$ cat src/rtl/interrupt_controller.sv
// Vectored N-channel interrupt controller: synchronised request pins,
// fixed priority, nesting via in-service bits and a saved-IE stack.
module interrupt_controller #(
  parameter int NUM_INT = 2,
  parameter int ADDR_WIDTH = 16,
  parameter logic [ADDR_WIDTH-1:0] VECTOR_BASE = ADDR_WIDTH'(4),
  parameter int VECTOR_STRIDE = 4,
  parameter logic [NUM_INT-1:0] NMI_MASK = NUM_INT'(1),
  parameter logic [NUM_INT-1:0] EDGE_MASK = {NUM_INT{1'b1}},
  parameter int SYNC_STAGES = 2,
  localparam int IDW = (NUM_INT > 1) ? $clog2(NUM_INT) : 1
) (
  input  logic                  CLK,
  input  logic                  RESET,
  input  logic [NUM_INT-1:0]    INT_IN,
  input  logic                  EI,
  input  logic                  DI,
  input  logic                  RETI,
  input  logic                  MASK_WE,
  input  logic [NUM_INT-1:0]    MASK_DIN,
  input  logic                  INT_ACK,
  output logic                  INT_REQ,
  output logic [ADDR_WIDTH-1:0] INT_VECTOR,
  output logic [IDW-1:0]        INT_ID,
  output logic                  IE,
  output logic [NUM_INT-1:0]    PENDING,
  output logic [NUM_INT-1:0]    IN_SERVICE
);

  localparam int SPW = $clog2(NUM_INT + 1);

  typedef enum logic {
    S_IDLE,
    S_REQ
  } state_t;

  logic [NUM_INT-1:0] sync_q [SYNC_STAGES];
  logic [NUM_INT-1:0] sync_d [SYNC_STAGES];
  logic [NUM_INT-1:0] prev_q, prev_d;
  logic [NUM_INT-1:0] pending_q, pending_d;
  logic [NUM_INT-1:0] mask_q, mask_d;
  logic [NUM_INT-1:0] in_service_q, in_service_d;
  logic [NUM_INT-1:0] stk_q, stk_d;
  logic [SPW-1:0]     sp_q, sp_d;
  logic               ie_q, ie_d;
  state_t             state_q, state_d;
  logic [IDW-1:0]     id_q, id_d;

  logic [NUM_INT-1:0]    synced;
  logic [NUM_INT-1:0]    rise;
  logic [NUM_INT-1:0]    elig;
  logic [IDW-1:0]        sel;
  logic                  int_req;
  logic                  ack_take;
  logic [NUM_INT-1:0]    ack_oh;
  logic                  ie_pop;
  logic [ADDR_WIDTH-1:0] vec;

  function automatic logic [NUM_INT-1:0] upto(input int i);
    upto = '0;
    for (int j = 0; j < NUM_INT; j++) begin
      if (j <= i) upto[j] = 1'b1;
    end
  endfunction

  always_comb begin
    sync_d[0] = INT_IN;
    for (int k = 1; k < SYNC_STAGES; k++) begin
      sync_d[k] = sync_q[k-1];
    end
  end

  assign synced = sync_q[SYNC_STAGES-1];
  assign prev_d = synced;
  assign rise   = synced & ~prev_q;
  assign mask_d = MASK_WE ? MASK_DIN : mask_q;

  // A channel is blocked while it or any higher-priority one is in service
  always_comb begin
    elig = '0;
    sel  = '0;
    for (int i = 0; i < NUM_INT; i++) begin
      elig[i] = pending_q[i]
              & (NMI_MASK[i] | (ie_q & ~mask_q[i]))
              & ~|(in_service_q & upto(i));
    end
    for (int i = NUM_INT - 1; i >= 0; i--) begin
      if (elig[i]) sel = IDW'(i);
    end
  end

  always_ff @(posedge CLK) begin
    if (RESET) begin
      state_q <= S_IDLE;
      id_q    <= '0;
    end else begin
      state_q <= state_d;
      id_q    <= id_d;
    end
  end

  always_comb begin
    state_d = state_q;
    id_d    = id_q;
    case (state_q)
      S_IDLE: begin
        if (|elig) begin
          state_d = S_REQ;
          id_d    = sel;
        end
      end
      S_REQ: begin
        if (INT_ACK || !elig[id_q]) state_d = S_IDLE;
      end
      default: state_d = S_IDLE;
    endcase
  end

  always_comb begin
    int_req    = (state_q == S_REQ);
    ack_take   = int_req & INT_ACK;
    ack_oh     = ack_take ? (NUM_INT'(1) << id_q) : '0;
    vec        = VECTOR_BASE
               + ADDR_WIDTH'(id_q) * ADDR_WIDTH'(VECTOR_STRIDE);
    INT_REQ    = int_req;
    INT_VECTOR = int_req ? vec : '0;
    INT_ID     = int_req ? id_q : '0;
  end

  // RETI pops before ACK pushes, so both in one cycle net out
  always_comb begin
    stk_d        = stk_q;
    sp_d         = sp_q;
    in_service_d = in_service_q;
    ie_pop       = ie_q;
    ie_d         = ie_q;
    if (RETI && |in_service_q) begin
      ie_pop       = stk_q[sp_q - SPW'(1)];
      sp_d         = sp_q - SPW'(1);
      in_service_d = in_service_q
                   & ~(in_service_q & (~in_service_q + NUM_INT'(1)));
    end
    if (ack_take) begin
      stk_d[sp_d]  = ie_pop;
      sp_d         = sp_d + SPW'(1);
      ie_d         = 1'b0;
      in_service_d = in_service_d | ack_oh;
    end else if (DI) begin
      ie_d = 1'b0;
    end else if (EI) begin
      ie_d = 1'b1;
    end else begin
      ie_d = ie_pop;
    end
  end

  always_comb begin
    pending_d = '0;
    for (int i = 0; i < NUM_INT; i++) begin
      pending_d[i] = EDGE_MASK[i]
                   ? ((pending_q[i] & ~ack_oh[i]) | rise[i])
                   : synced[i];
    end
  end

  always_ff @(posedge CLK) begin
    if (RESET) begin
      for (int k = 0; k < SYNC_STAGES; k++) sync_q[k] <= '0;
      prev_q       <= '0;
      pending_q    <= '0;
      mask_q       <= '0;
      in_service_q <= '0;
      stk_q        <= '0;
      sp_q         <= '0;
      ie_q         <= 1'b0;
    end else begin
      for (int k = 0; k < SYNC_STAGES; k++) sync_q[k] <= sync_d[k];
      prev_q       <= prev_d;
      pending_q    <= pending_d;
      mask_q       <= mask_d;
      in_service_q <= in_service_d;
      stk_q        <= stk_d;
      sp_q         <= sp_d;
      ie_q         <= ie_d;
    end
  end

  assign IE         = ie_q;
  assign PENDING    = pending_q;
  assign IN_SERVICE = in_service_q;

endmodule

$ cat config.mk
export PLATFORM = asap7
export DESIGN_NAME = interrupt_controller
export DESIGN_NICKNAME = d
export VERILOG_FILES = /design/src/rtl/interrupt_controller.sv
export SDC_FILE = /design/constraint.sdc
export NUM_CORES = 1
export LEC_CHECK = 0
export BUFFER_PORTS_ARGS = -buffer_cell BUFx4_ASAP7_75t_R
export CAP_MARGIN = 20
export CELL_PAD_IN_SITES_DETAIL_PLACEMENT = 1
export CELL_PAD_IN_SITES_GLOBAL_PLACEMENT = 1
export CORE_MARGIN = 1.2
export CORE_UTILIZATION = 41
export CORNER = TC
export DETAILED_ROUTE_END_ITERATION = 10
export HOLD_SLACK_MARGIN = 12.0
export PLACE_DENSITY = 0.91
export SLEW_MARGIN = 20
export SYNTH_ARGS = -nofsm -noshare
export SYNTH_HDL_FRONTEND = slang
export SYNTH_SLANG_ARGS = --single-unit
$ cat constraint.sdc
# times in ps, capacitances in fF
create_clock -name CLK -period 370 [get_ports CLK]
set_input_delay 18.5 -clock CLK [delete_from_list [all_inputs] [get_ports CLK]]
set_output_delay 18.5 -clock CLK [all_outputs]
set_load 1 [all_outputs]
==> out/qor.csv, run 1 <==
metric,value,unit
outcome,completed,
cts_tree,done,
ys_seq_area_share,39.6,%
hpwl,196,um
final_util,54.9,%
fillers,233,
post_synth_num_cell_types,24,
postCtsSetupBuffers,0,
placed_area,15.6,sq um
syn_area,13.3,sq um
vias_per_cell,5.02,
reg2reg_depth,5,
dp_slack,153,ps
crit_start,IN_SERVICE[0],
ioPinCount,34,
dp_cells,164,
numCtsBuffers,3,
fin_setup_tns,0,ps
crit_path_end_kind,register,
cts.sinks,18,
n_antenna_cell,0,
fmax,4550,MHz
r2r_end,sp_q[1],
worstSetupStartpointType,register,
slew_headroom,77.6,%
ant_nets,0,
setup.worst_path.end,sp_q[1],
max_cap_viol_count,0,
drive_above_1_share,42.8,%
critPathKind,register to register,
finClkSkew,3.42,ps
cp.required,416,ps
mostFrequentLayoutCells,"18 x DFFHQNx1, 18 x BUFx4, 14 x INVx1, 14 x TIELOx1, 13 x BUFx2",
finalInstanceArea,16.7,sq um
grt_first_pass_wirelength,444,um
htreeDepth,1,
rsz0062_at_grt,no,
path_cells,NAND2x2 > AND3x1 > AO22x1 > XNOR2x2 > AND2x2,
hold_class,input pin to register,
fin_ws,150,ps
hold_slack,12.8,ps
first_pass_iters,4,
wirelength,256,um
ys.flop_type,DFFHQNx1,
dieWidth,8.09,um
final.period_utilization,59.4,%
hold_viol,0,
period_needed,220,ps
final-setup-viol-count,0,
p_per_area,6660,nW/um^2
wl_m4,20,um
track_usage,5.42,%
worstReg2RegStart,IN_SERVICE[0],
critPathMaxStageDelay,80,ps
wl_m3,123,um
dieArea,65.4,sq um
crit_slowest_cell,DFFHQNx1,
die_y,8.09,um
cp_max_fo,7,
ys_seq_elements,18,
max-clock-path-buffers,2,
worstMarginPinSlew,71.7,ps
postCtsResizedCells,0,
grt_pass1_vias,963,
synth_warnings,1,
globalRoute.totalOverflow,0,
drc,0,
area_growth,25.6,%
vias,894,
num_rows,20,
num-nets-final,150,
p_leak,15.3,nW
wire_per_inst,1.44,um
ir_worst_vdd,0.00317,V
fin_cells,178,
grt_max_degree,14,
clock_latency,46,ps
slew_viol_final,0,
m2_length,95,um
core_region_area,30.3,sq um
synth-async-reset-ratio,0,%
avgSynthCellArea,0.120,sq um
routabilityCongestion,0.452,
portBuffers,18,
power,0.111,mW
regToRegSetupSlack,150,ps
cts-root-buf,BUFx2,
arrival,266,ps
syn_inst,110,
path_clk_slew,32,ps
drt_iter0_markers,11,
start_util,43.7,%
-- cell families after synthesis --
family                    after synthesis  synth area share [%]
AOI/OAI and AO/OA                      20                  16.7
and+or+nand+nor                        34                  24.2
buffers and inverters                  34                  15.5
xor gates and xnor gates                3                  3.63
DFF                                    18                  39.6
other                                   1                 0.330
-- worst max-delay path: cells and delay by family (launching register included) --
kind                      cells  cell delay [ps]
xor gates and xnor gates      1               35
DFF                           1               80
and+or+nand+nor               3               76
AOI/OAI and AO/OA             1               27
-- per-layer routing --
layer	global-route usage (%)	part of all wire, %	up-vias
M7	0	0	-
M6	0	0	0
M5	3.43	7.0	0
M4	2.42	7.8	23
M3	10.7	48	49
M2	9.97	37	448
M1	-	-	374
-- area by class of cell --
class	instances	area (sq um)	share of cell area, %
Multi-Input combinational cell	57	5.90	35.5
Timing Repair Buffer	28	2.57	15.4
Inverter	17	0.816	4.90
Tap cell	40	1.17	7.01
Sequential cell	18	5.25	31.5
Clock buffer	4	0.335	2.01
Tie cell	14	0.612	3.68
-- timing repair --
item / in CTS / in global routing
endpoints found under the hold margin: 14 / 0
endpoints found under the setup margin: 0 / 0
hold buffers: 10 / 0
-- cell usage after synthesis (2+ instances only) --
master     n  area share, %
INVx2      2           0.88
BUFx2     17            9.4
OA211x2    3            2.6
NAND2x1    4            2.6
AND3x1     4            2.6
AND2x2     9            5.9
INVx1     14            4.6
DFFHQNx1  18             40
AO21x1     6            4.0
OA21x2     5            3.9
NAND2x2    2            2.2
OAI21x1    2            1.8
XNOR2x2    3            3.6
NOR2x1    11            7.3
-- how the worst min path moves through the flow --
stage,end,cells past startpoint,from,slack [ps]
2_1_floorplan,sync_q[0][0],1,INT_IN[0],25
3_3_place_gp,sync_q[0][2],1,sync_q[0][0],46
3_5_place_dp,sync_q[0][2],1,sync_q[0][0],46
4_1_cts,stk_q[1],3,RESET,13
5_1_grt,IN_SERVICE[0],3,RESET,14
6_report,stk_q[1],3,RESET,13
-- state kept, by name, summed over array words and instances (netlist names) --
register	flops
id_q	1
IE	1
PENDING	2
IN_SERVICE	2
sp_q	2
stk_q	2
mask_q	1
sync_q	4
prev_q	2
INT_REQ	1
-- where the power goes --
group	switching, mW	internal [mW]	total (mW)
clock network	0.0185	0.0133	0.0318
logic	0.00800	0.00980	0.0178
registers	0.00172	0.0595	0.0612
Power figures use the tool's default switching activity.
==> run 2, diff against run 1 <==
CORE_UTILIZATION = 38   (was 41)
PLACE_DENSITY = 0.86   (was 0.91)
clock period = 220 ps   (was 370 ps; I/O delays follow)
==> run 2 against run 1 <==
Sequential power is 68% higher. Highest routed layer unchanged. Worst setup slack worse by 140 ps. Clock-buffer cell count stayed put. Wire length is 5.9% lower. Power is 68% higher. Maximum frequency is 6.9% higher. Combinational power is 76% higher.
==> out/qor.csv, run 2 (synthesis gave the netlist of run 1 again) <==
metric,value,unit
pwr-share-seq,54.9,%
drc,0,
drive_above_1_share,44.4,%
power.share.clock,28.3,%
num-nets-final,154,
fillers,248,
n_antenna_cell,0,
vias_per_cell,4.92,
cp_max_fo,4,
numCtsBuffers,3,
postCtsSetupBuffers,0,
p_leak,15.8,nW
grt_max_degree,11,
multiInputGateArea,5.90,sq um
drt_iter0_markers,8,
crit_slowest_cell,DFFHQNx1,
cts.sinks,18,
path_clk_slew,31,ps
placed_area,15.8,sq um
finClkSkew,3.74,ps
slew_headroom,77.5,%
min_delay_path_depth,4,
regToRegSetupSlack,14,ps
dp_cells,168,
slew_viol_final,0,
swShare,25.1,%
period_needed,206,ps
track_usage,4.63,%
die_y,8.31,um
wirelength,241,um
min_to,INT_REQ,
max-clock-path-buffers,2,
arrival,253,ps
rsz0062_at_grt,no,
reg2reg_depth,5,
portBuffers,18,
grt_first_pass_wirelength,401,um
final_util,51.5,%
crit_path_end_kind,register,
worstSetupStartpointType,register,
path_cells,NAND2x2 > AND3x1 > AO22x1 > XNOR2x2 > AND2x2,
wl_m3,109,um
first_pass_iters,2,
max_cap_viol_count,0,
routabilityCongestion,0.449,
hpwl,187,um
core_region_area,33.1,sq um
wl_m4,18,um
power_frac_comb,16.8,%
mostFrequentLayoutCells,"18 x DFFHQNx1, 18 x BUFx4, 15 x BUFx2, 14 x INVx1, 14 x TIELOx1",
cp.required,267,ps
globalRoute.totalOverflow,0,
cts_tree,done,
fmax,4870,MHz
final-setup-viol-count,0,
dieArea,69.0,sq um
start_util,40.1,%
worstMarginPinSlew,72.1,ps
outcome,completed,
critPathMaxStageDelay,71,ps
final.period_utilization,93.4,%
critPathKind,register to register,
power.switching,0.0468,mW
largest-register,sync_q,
hold_viol,0,
htreeDepth,1,
area_growth,28.5,%
p_per_area,11000,nW/um^2
ant_nets,0,
finalInstanceArea,17.0,sq um
cellInternalPower,0.140,mW
cts-root-buf,BUFx2,
crit_family,simple AND/OR/NAND/NOR gates,
num_rows,21,
worstReg2RegStart,IN_SERVICE[1],
wire_per_inst,1.31,um
vias,905,
m2_length,93,um
regArea,5.25,sq um
cp_num_buf_inv,0,
hold_path_startpoint,INT_ACK,
ioPinCount,34,
r2r_end,sp_q[1],
fin_cells,184,
grt_pass1_vias,919,
fin_setup_tns,0,ps
largest_reg_flops,4,
clock_latency,46,ps
hold_class,input pin to register,
ir_worst_vdd,0.00609,V
dieWidth,8.31,um
run 2: worst min-delay path: stages:
cell,delay (ps)
BUFx2,13
BUFx4,24
NOR2x1,10
AO21x1,19
run 2: metrics by stage:
| step | hold WS [ps] | total power, mW | setup slack (ps) |
|---|---|---|---|
| floorplan | 17.0 | 0.129 | 12.2 |
| global placement | 41.5 | 0.134 | 16.2 |
| detailed placement | 41.6 | 0.135 | 14.8 |
| CTS | 14.1 | 0.188 | 14.2 |
| global route | 15.3 | 0.193 | 6.70 |
| finish | 15.3 | 0.187 | 14.5 |
run 2: timing repair:
item,CTS,global route
hold buffers,12,0
gates resized for setup,0,0
hold endpoints to repair,15,0
run 2: worst max-delay path by stage:
stage | slack (ps) | depth (start not counted) | startpoint | endpoint
floorplan | 12 | 5 | IN_SERVICE[0] | sp_q[0]
global placement | 16 | 5 | IN_SERVICE[1] | sp_q[1]
detailed placement | 15 | 5 | IN_SERVICE[1] | sp_q[1]
CTS | 14 | 5 | IN_SERVICE[1] | sp_q[1]
global route | 7 | 5 | IN_SERVICE[1] | stk_q[1]
finish | 14 | 5 | IN_SERVICE[1] | sp_q[1]
run 2: layout make-up:
type	instances	area share, %
Inverter	17	4.79
Clock buffer	4	1.97
Timing Repair Buffer	32	17.0
Sequential cell	18	30.8
Multi-Input combinational cell	57	34.7
Tap cell	42	7.19
Tie cell	14	3.60
run 2: power groups by stage:
stage	Sequential, mW	Combinational (mW)	Clock (mW)
floorplan	0.107	0.0218	0
global placement	0.107	0.0275	0
detailed placement	0.107	0.0278	0
global route	0.103	0.0336	0.0566
CTS	0.103	0.0315	0.0536
finish	0.103	0.0314	0.0528
run 2: per-layer routing:
layer | GRT usage, % | vias to the layer above | share of wire [%]
M4 | 1.69 | 19 | 7.5
M2 | 9.55 | 458 | 39
M6 | 0 | 0 | 0
M5 | 3.01 | 0 | 7.9
M3 | 8.64 | 46 | 45
M7 | 0 | - | 0
M1 | - | 382 | -
==> run 3, diff against run 2 <==
CORE_MARGIN = default   (was 1.2)
==> run 3 against run 2 <==
Combinational power hardly changed. Non-clock buffer count stayed put. Clock power hardly changed. Power is 0.12% higher. Wire length is 2.9% lower. Core utilization stayed put. Clock skew is 0.23 ps higher. Global-route usage is 0.40 points higher. Register-to-register slack worse by 2 ps. Sequential share of layout area stayed put. Die area is 9.4% lower. Maximum frequency is 0.82% lower. Largest power group unchanged.
==> out/qor.csv, run 3 (synthesis gave the netlist of run 1 again) <==
metric,value,unit
hold_class,input pin to register,
track_usage,5.03,%
routabilityCongestion,0.457,
critPathMaxStageDelay,71,ps
hold_slack,15.8,ps
worstSetupStartpointType,register,
ir_worst_vdd,0.00553,V
power,0.187,mW
finalInstanceArea,17.0,sq um
fin_setup_tns,0,ps
cts_tree,done,
worstMarginPinSlew,72.0,ps
largest-register,sync_q,
dieArea,62.5,sq um
path_clk_slew,32,ps
period_needed,207,ps
placed_area,15.8,sq um
postCtsResizedCells,0,
clock_latency,46,ps
drt_iter0_markers,3,
dieWidth,7.91,um
area_growth,28.5,%
crit_slowest_cell,DFFHQNx1,
core_region_area,33.1,sq um
drc,0,
crit_family,simple AND/OR/NAND/NOR gates,
vias,888,
final-setup-viol-count,0,
grt_first_pass_wirelength,391,um
max-clock-path-buffers,2,
fin_cells,184,
outcome,completed,
slew_headroom,77.5,%
first_pass_iters,2,
drive_above_1_share,44.4,%
crit_path_end_kind,register,
die_y,7.91,um
cts-root-buf,BUFx2,
num_rows,21,
rsz0062_at_grt,no,
portBuffers,18,
globalRoute.totalOverflow,0,
critPathKind,register to register,
start_util,40.1,%
cp_num_buf_inv,0,
finClkSkew,3.97,ps
n_antenna_cell,0,
wire_per_inst,1.27,um
fmax,4830,MHz
wirelength,234,um
mostFrequentLayoutCells,"18 x DFFHQNx1, 18 x BUFx4, 15 x BUFx2, 14 x INVx1, 14 x TIELOx1",
fin_ws,12.8,ps
vias_per_cell,4.83,
postCtsSetupBuffers,0,
dp_cells,168,
dp_slack,13.4,ps
path_cells,NAND2x2 > AND3x1 > AO22x1 > XNOR2x2 > AND2x2,
numCtsBuffers,3,
final_util,51.5,%
hold_viol,0,
p_per_area,11000,nW/um^2
num-nets-final,154,
cp.required,267,ps
hpwl,185,um
htreeDepth,1,
max_cap_viol_count,0,
p_leak,15.8,nW
cp_max_fo,4,
ioPinCount,34,
grt_pass1_vias,979,
final.period_utilization,94.2,%
arrival,255,ps
slew_viol_final,0,
ant_nets,0,
grt_max_degree,11,
cts.sinks,18,
largest_reg_flops,4,
-- run 3: cell counts in the layout (fill, tap and decap cells not counted) --
Identical to the previous run, type by type.
-- run 3: power by group --
group / switching, mW / internal (mW)
Sequential: 0.00239 / 0.100
Combinational: 0.0140 / 0.0174
Clock: 0.0306 / 0.0224
-- run 3: path summary, 6_finish.rpt --
kind	endpoint	cells after the start	from	slack (ps)
max	sp_q[1]	5	IN_SERVICE[1]	13
min	INT_REQ	4	INT_ACK	16
min reg2reg	sync_q[0][2]	1	sync_q[0][0]	45
max reg2reg	sp_q[1]	5	IN_SERVICE[1]	13
-- run 3: layout make-up --
cell class / count / area, sq um
multi-input combinational: 57 / 5.90
sequential: 18 / 5.25
inverter: 17 / 0.816
timing repair buffer: 32 / 2.89
tie: 14 / 0.612
clock buffer: 4 / 0.335
fill: 257 / 16.0
tap: 42 / 1.22
-- run 3: routing by layer --
| layer | wire length, um | global-route usage (%) | vias to the layer above |
|---|---|---|---|
| M1 | - | - | 382 |
| M2 | 86 | 9.87 | 449 |
| M3 | 112 | 10.3 | 39 |
| M4 | 19 | 1.52 | 18 |
| M5 | 16 | 3.07 | 0 |
| M6 | 0 | 0 | 0 |
| M7 | 0 | 0 | - |
-- run 3: repair_timing --
action,in CTS,in global routing
hold endpoints to repair,15,0
hold buffers,12,0
setup endpoints to repair,0,0
-- run 3: worst reg2reg max path: cells and delay by family, from the launching register on --
family           cells  stage delay [ps]
AND/OR/NAND/NOR      3               77
flip-flops           1               71
XOR/XNOR             1               35
AO/OA/AOI/OAI        1               27
